## src/rtl/sparse_result_writeback.sv

```systemverilog
// Result-tile writeback: buffers one ROWS x COLS accumulator tile and drains it row-major into a BRAM write port.
// Optional requantisation to saturated INT8 is enabled by defining SPARSE_WB_REQUANT_EN.
module sparse_result_writeback #(
    parameter int ROWS   = 2,
    parameter int COLS   = 8,
    parameter int ACC_W  = 32,
    parameter int ADDR_W = 10
) (
    input  logic                        clk,
    input  logic                        rst,
    input  logic                        res_valid,
    output logic                        res_ready,
    input  logic [ROWS*COLS*ACC_W-1:0]  res_data,
    input  logic [15:0]                 res_block_row,
    input  logic [15:0]                 res_block_col,
    input  logic [ADDR_W-1:0]           cfg_base_addr,
    input  logic [15:0]                 cfg_row_pitch,
    input  logic [4:0]                  cfg_shift,
    input  logic                        clear,
    output logic                        wr_en,
    output logic [ADDR_W-1:0]           wr_addr,
    output logic [31:0]                 wr_data,
    output logic                        done_pulse,
    output logic                        busy,
    output logic                        err_addr,
    output logic [31:0]                 blocks_written
);

    localparam int N  = ROWS * COLS;
    localparam int IW = (N > 1) ? $clog2(N) : 1;
    localparam logic [IW-1:0] LAST_IDX = IW'(N - 1);

    typedef enum logic [0:0] {IDLE, DRAIN} state_t;

    state_t              state_q, state_d;
    logic [IW-1:0]       idx_q, idx_d;
    logic [31:0]         base_q, base_d;
    logic                wr_en_q, wr_en_d;
    logic [ADDR_W-1:0]   wr_addr_q, wr_addr_d;
    logic [31:0]         wr_data_q, wr_data_d;
    logic                done_q, done_d;
    logic                err_q, err_d;
    logic [31:0]         blocks_q, blocks_d;

    logic [ACC_W-1:0]    elem_in [N];
    logic [ACC_W-1:0]    tile_q  [N];
    logic                handshake;
    logic                last_beat;
    logic [IW-1:0]       idx_inc;
    logic                beat_go;
    logic [IW-1:0]       beat_idx;
    logic [31:0]         beat_base;
    logic [31:0]         beat_addr;
    logic [ACC_W-1:0]    beat_elem;
    logic                in_range;

    assign last_beat = (state_q == DRAIN) && (idx_q == LAST_IDX);
    assign res_ready = (state_q == IDLE) || last_beat;
    assign handshake = res_valid && res_ready;
    assign idx_inc   = idx_q + IW'(1);

    genvar gi;
    generate
        for (gi = 0; gi < N; gi++) begin : g_tile
            assign elem_in[gi] = res_data[gi*ACC_W +: ACC_W];

            // Data-only storage: a reset aborts the drain, so stale contents are never read.
            always_ff @(posedge clk) begin
                if (handshake) begin
                    tile_q[gi] <= elem_in[gi];
                end
            end
        end
    endgenerate

`ifdef SPARSE_WB_REQUANT_EN
    localparam logic signed [ACC_W-1:0] SAT_MAX = ACC_W'(127);
    localparam logic signed [ACC_W-1:0] SAT_MIN = ~ACC_W'(127);
    logic [4:0]              shift_q;
    logic [4:0]              beat_shift;
    logic signed [ACC_W-1:0] shifted;

    always_ff @(posedge clk) begin
        if (handshake) begin
            shift_q <= cfg_shift;
        end
    end
`else
    logic unused_cfg_shift;
    assign unused_cfg_shift = ^cfg_shift;
`endif

    always_comb begin
        state_d   = state_q;
        idx_d     = idx_q;
        base_d    = base_q;
        beat_go   = 1'b0;
        beat_idx  = '0;
        beat_base = base_q;
        beat_elem = '0;
`ifdef SPARSE_WB_REQUANT_EN
        beat_shift = shift_q;
`endif
        if (handshake) begin
            // New tile starts its beat 0 straight from the input bus, so no bubble follows a last beat.
            beat_base = 32'(cfg_base_addr)
                      + 32'(res_block_row) * 32'(cfg_row_pitch)
                      + 32'(res_block_col) * 32'(N);
            beat_elem = elem_in[0];
            beat_go   = 1'b1;
            state_d   = DRAIN;
            idx_d     = '0;
            base_d    = beat_base;
`ifdef SPARSE_WB_REQUANT_EN
            beat_shift = cfg_shift;
`endif
        end else if (state_q == DRAIN && !last_beat) begin
            beat_idx  = idx_inc;
            beat_elem = tile_q[idx_inc];
            beat_go   = 1'b1;
            idx_d     = idx_inc;
        end else if (last_beat) begin
            state_d = IDLE;
            idx_d   = '0;
        end

        beat_addr = beat_base + 32'(beat_idx);
        in_range  = (beat_addr[31:ADDR_W] == '0);
        wr_en_d   = beat_go && in_range;
        wr_addr_d = beat_addr[ADDR_W-1:0];

`ifdef SPARSE_WB_REQUANT_EN
        shifted = $signed(beat_elem) >>> beat_shift;
        if (shifted > SAT_MAX) begin
            wr_data_d = 32'd127;
        end else if (shifted < SAT_MIN) begin
            wr_data_d = 32'hFFFF_FF80;
        end else begin
            wr_data_d = {{24{shifted[7]}}, shifted[7:0]};
        end
`else
        wr_data_d = 32'(beat_elem);
`endif

        done_d   = beat_go && (beat_idx == LAST_IDX);
        err_d    = err_q || (beat_go && !in_range);
        blocks_d = blocks_q + 32'(done_d);
        if (clear) begin
            err_d    = 1'b0;
            blocks_d = '0;
        end
    end

    always_ff @(posedge clk or posedge rst) begin
        if (rst) begin
            state_q   <= IDLE;
            idx_q     <= '0;
            base_q    <= '0;
            wr_en_q   <= 1'b0;
            wr_addr_q <= '0;
            wr_data_q <= '0;
            done_q    <= 1'b0;
            err_q     <= 1'b0;
            blocks_q  <= '0;
        end else begin
            state_q   <= state_d;
            idx_q     <= idx_d;
            base_q    <= base_d;
            wr_en_q   <= wr_en_d;
            wr_addr_q <= wr_addr_d;
            wr_data_q <= wr_data_d;
            done_q    <= done_d;
            err_q     <= err_d;
            blocks_q  <= blocks_d;
        end
    end

    assign wr_en          = wr_en_q;
    assign wr_addr        = wr_addr_q;
    assign wr_data        = wr_data_q;
    assign done_pulse     = done_q;
    assign busy           = (state_q != IDLE);
    assign err_addr       = err_q;
    assign blocks_written = blocks_q;

endmodule

```

## config.mk

```make
export PLATFORM = asap7
export DESIGN_NAME = sparse_result_writeback
export DESIGN_NICKNAME = d
export VERILOG_FILES = /design/src/rtl/sparse_result_writeback.sv
export SDC_FILE = /design/constraint.sdc
export NUM_CORES = 2
export LEC_CHECK = 0
export ABC_AREA = 1
export ABC_CLOCK_PERIOD_IN_PS = 1600
export BUFFER_PORTS_ARGS = -buffer_cell BUFx4_ASAP7_75t_R
export CELL_PAD_IN_SITES_DETAIL_PLACEMENT = 0
export CELL_PAD_IN_SITES_GLOBAL_PLACEMENT = 1
export CORE_UTILIZATION = 49
export CORNER = TC
export DETAILED_ROUTE_END_ITERATION = 8
export GPL_TIMING_DRIVEN = 0
export PLACE_DENSITY_LB_ADDON = 0.1
export SYNTH_ARGS = -nofsm -noshare
export SYNTH_HDL_FRONTEND = slang
export SYNTH_SLANG_ARGS = --single-unit
```

## constraint.sdc

```tcl
# times in ps, capacitances in fF
create_clock -name clk -period 1600 [get_ports clk]
set_input_delay 240 -clock clk [delete_from_list [all_inputs] [get_ports clk]]
set_output_delay 240 -clock clk [all_outputs]
set_load 1 [all_outputs]
```

# ---- After elaboration in Yosys (flattened, before gate mapping)
# Memories as Yosys holds them, arrays and structs flattened.
# Cells that the tools add are included.
dict set report classes {
  reduce_logical 14
  n_addsub 5
  mul 1
  bitwise 1
  n_mux 17
  n_eq_ne 3
}
# operator count
set ops {}
lappend ops {{$mux W32} 4}
lappend ops {{$add A10 B32 Y32} 1}
lappend ops {{$add A32 B1 Y32} 1}
lappend ops {{$add A32 B20 Y32} 1}
lappend ops {{$add A32 B4 Y32} 1}
lappend ops {{$mul A16 B16 Y32} 1}
lappend ops {{$logic_not A22 Y1} 1}
lappend ops {{$mux W4} 5}
lappend ops {{$eq A4 B4 Y1 const B} 2}
lappend ops {{$mux W1} 8}
lappend ops {{$logic_and A1 B1 Y1} 6}
lappend ops {{$add A4 B1 Y4 const B} 1}
lappend ops {{$reduce_bool A3 Y1} 1}
lappend ops {{$logic_not A1 Y1} 2}
lappend ops {{$logic_or A1 B1 Y1} 2}
lappend ops {{$ne A2 B2 Y1 const B} 1}
lappend ops {{$reduce_and A2 Y1} 1}
lappend ops {{$reduce_bool A2 Y1} 1}
lappend ops {{$not A1 Y1} 1}
dict set report totals {
  input_bits 579
  elab_cells 51
  ram_bits 512
  n_memories 1
  out_inout_bits 79
  register_bits 114
}
# name words word_bits rd rd_clocked_by_memory_dff write_ports line_no
set memory_table {}
lappend memory_table {tile_q 16 32 1 0 16 46} ;# logic [ACC_W-1:0] tile_q [N];

# ---- Depth between registers and ports, before layout
dict set report logic_depth {
  ltp_word 12
  depth_mapped 35
  ltp_nobuf 33
}

# ---- Least setup slack after synthesis
# No wires, ideal clock.
dict set report synth_timing {
  kind {input to register}
  start {input cfg_row_pitch[1]}
  end {register err_q (netlist: err_addr)}
  n_path_buf 2
  path_stages 33
  setup_slack_ps 496.2
  setup_time_ps 28.6
  arrival_time_ps 1075.2
  t_required_ps 1571.4
  path_cell_list {BUFx2 BUFx2 NAND2x1 FAx1 FAx1 INVx1 FAx1 INVx1 FAx1 INVx1 FAx1 INVx1 FAx1 XOR2x2 INVx1 NOR2x1 INVx1 NOR2x1 INVx1 OAI21x1 AOI21x1 XOR2x2 OAI21x1 NAND3x1 NOR2x1 AND2x2 NAND2x1 NOR2x2 NAND2x1 NAND2x1 NAND3x1 OAI21x1 AOI21x1}
}
dict set report synth_between {
  elab_chain_cells 10
}
# item line_no
set synth_rtl {}
lappend synth_rtl {{start, declared} 17} ;# input logic [15:0] cfg_row_pitch,
lappend synth_rtl {{$mul A16 B16 Y32} 107} ;# + 32'(res_block_row) * 32'(cfg_row_pitch)
lappend synth_rtl {{$add A10 B32 Y32} 107}
lappend synth_rtl {{$add A32 B20 Y32} 108} ;# + 32'(res_block_col) * 32'(N);
lappend synth_rtl {{$mux W32} -}
lappend synth_rtl {{$add A32 B4 Y32} 127} ;# beat_addr = beat_base + 32'(beat_idx);
lappend synth_rtl {{$logic_not A22 Y1} 128} ;# in_range = (beat_addr[31:ADDR_W] == '0);
lappend synth_rtl {{$logic_not A1 Y1} 146} ;# err_d = err_q || (beat_go && !in_range);
lappend synth_rtl {{$logic_and A1 B1 Y1} 146}
lappend synth_rtl {{$logic_or A1 B1 Y1} 146}
lappend synth_rtl {{$mux W1} 148} ;# if (clear) begin
lappend synth_rtl {{via err_d} 42} ;# logic err_q, err_d;
lappend synth_rtl {{end signal, assigned} 173} ;# err_q <= err_d;
lappend synth_rtl {{end, declared} 42}
# The timed path passes the listed nets, and every way through them passes these cells.
# A chain may end at the register's enable or synchronous reset.

# ---- Final worst setup path
dict set report layout_timing {
  start {input cfg_row_pitch[0]}
  end {register err_q (netlist: err_addr)}
}
# Same word-level chain as after synthesis.

==> reports/metrics.cfg <==
[cts]
cts_tree=done
root_buffer=BUFx8
cts_max_level=2
clk_pin_slew_ps=17
cts_max_path_buffers=3
cts_hold_buf=0
cts_sinks=626
insertion_delay_ps=106
cts_resized=0
postCtsSetupBuffers=0
cts_made_buffers=36

[setup_path]
crit_required_ps=1677
cp_slowest_cell=FAx1
worst-r2r-setup-slack_ps=643
critPathArrivalTime_ps=1212
endpoint_kind=register
cpMostUsedCell=INVx1
worstPathMaxFanout=10
startpoint=cfg_row_pitch[0]
worstSetupPathType=input port to register
slowest_delay_ps=105
critPathLaunchType=input port
reg2reg_from=idx_q[1]$_DFFE_PP0P_

[yosys]
yosys-top-cells-area=DFFHQNx1, AO21x1, NOR2x1
synthArstFlopShare_pct=18.2
yosys.area.top_type_share_pct=27.8
synth_xor_area_share_pct=3.37
yosys-top-cells-count=AO21x1, NOR2x1, INVx1
synth_compound_area_share_pct=22.4
synth_comb_area_leader=compound AO/OA/AOI/OAI gates
synthAdderAreaFrac_pct=8.36
synth.largest_area_cell=DFFHQNx1
yosys.cell_count.top_type=AO21x1
ys_ff_latch=626
yosys_most_used_dff=DFFHQNx1
ys_seq_area_share_pct=35.8
synth.avg_cell_area_um2=0.126
synthSimpleGateAreaFrac_pct=21.5
synthCells=4256
yosys_warnings=1
synth_cell_types=42
synth_area_um2=538

[route]
first_pass_iters=5
drc=0
drt-initial-drc-count=987
via_count=43030
wire_per_inst_um=3.53
antenna_left=0
wl_m2_um=6630
vias_per_cell=8.00
m4_length_um=3520
wl_m3_um=7700
wl_um=19000

[run]
cap_violations=0

[grt]
grt_max_degree=55
track_usage_pct=18.0
grt_overflow_total=0
grt_pass1_wl_um=25600
grt_pass1_vias=36967

[floorplanning]
die-height_um=35.1
coreArea_um2=1090
ios=658
rows=122
start_util_pct=49.4
die_w_um=35.1
die_area_um2=1230

[placed_design]
dp_hpwl_um=15200
pre_cts_slack_ps=344
port_buffers=639
routabilityCongestion=0.682

[sta]
setup_violations=0
min_period_over_period_pct=70.9
worst_pin_slew_ps=144
finalHoldViolCount=0
relSlewSlack_pct=55.1
slew_violations=0
finClkSkew_ps=10.7
grt_setup_unrepaired=false
fmax_mhz=881
fin_setup_tns_ps=0
fin_crit_ps=1135
post-route-worst-setup-slack_ps=465

[cells_and_area]
finish.utilization_pct=58.1
final_nets=5844
final.fill_count=6276
flow.area_growth_from_synthesis_pct=17.6
layout-drive-gt1-share_pct=30.9
diodes=0

[hold_path]
hp-start=base_q[0]$_DFF_PP0_
hp-class=register to register

[run_status]
status=finished clean

-- cells by family after synthesis --
logic type                 Yosys count
AOI/OAI and AO/OA                 1150
buffers and inverters              853
adders and majority gates          222
xor gates and xnor gates           113
other                                1
and+or+nand+nor                   1291
DFF                                626
-- layer usage --
layer  vias to the layer above  part of all wire (%)  global-route usage [%]
M1                       14666                     -                       -
M2                       23617                    35                    42.5
M3                        4073                    41                    30.5
M4                         612                    19                    10.6
M5                          45                   5.4                    5.55
M6                          17                  0.19                   0.166
M7                           -                  0.38                   0.491
-- layout make-up --
| type | instances | area, µm² | area share (%) |
|---|---|---|---|
| well taps | 306 | 8.92 | 1.41 |
| flip-flops and latches | 626 | 193 | 30.4 |
| clock inverters | 11 | 1.88 | 0.297 |
| plain buffers | 269 | 19.9 | 3.15 |
| tie cells | 114 | 4.99 | 0.788 |
| multi-input cells | 2776 | 300 | 47.4 |
| clock buffers | 54 | 12.9 | 2.04 |
| inverters | 584 | 25.7 | 4.06 |
| repair buffers | 641 | 66.1 | 10.4 |
-- cell usage in the layout, fill, tap and decap left out, types with 36 or more instances in the layout --
cell type    synthesis  routed
OA211x2             36      36
AOI22x1             43      43
OAI22x1            101     101
OA22x2              44      44
AND2x2             312     312
DFFHQNx1           512     512
NAND2x1            139     139
AOI21x1             83      83
BUFx2              264     274
OR3x1               75      75
BUFx4                1     640
OAI21x1             68      68
XOR2x2              98      98
NOR2x1             643     643
OA21x2              45      45
AND3x1              60      60
AO21x1             657     657
FAx1               217     217
DFFASRHQNx1        114     114
TIEHIx1              1     114
INVx1              578     577
-- sequential cells by signal (all words and copies together), names as in the netlist --
name            cells
tile_q            512
wr_en               1
busy                1
base_q             32
idx_q               4
err_addr            1
wr_addr            10
blocks_written     32
wr_data            32
done_pulse          1
-- path summary, 6_finish.rpt --
| check | end | cells after the start |
|---|---|---|
| worst max-delay path | err_addr$_DFF_PP0_ | 33 |
| worst min-delay path | base_q[0]$_DFF_PP0_ | 1 |
| worst max register to register | err_addr$_DFF_PP0_ | 31 |
| worst min register to register | base_q[0]$_DFF_PP0_ | 1 |
| max in group asynchronous | wr_data[5]$_DFF_PP0_ | 3 |
| min in group asynchronous | blocks_written[22]$_DFF_PP0_ | 2 |
-- metrics by stage --
step | hold WS, ps | std cells | cell area (µm²)
finish | 57.5 | 5381 | 633
global route | 58.7 | 5381 | 633
CTS | 57.5 | 5381 | 633
detailed placement | 58.0 | 5316 | 618
global placement | 57.1 | 5314 | 617
floorplan | 55.0 | 4369 | 543
-- critical path: cells and delay by family --
| family | cells | cell delay, ps |
|---|---|---|
| buffers and inverters | 11 | 272 |
| adder cells (fa/ha/maj) | 5 | 333 |
| AND/OR/NAND/NOR | 8 | 176 |
| AO/OA/AOI/OAI | 9 | 178 |
Power is left out: the tool's default activity adds up to more than one toggle a clock period on the data nets, which glitch-free logic cannot reach.
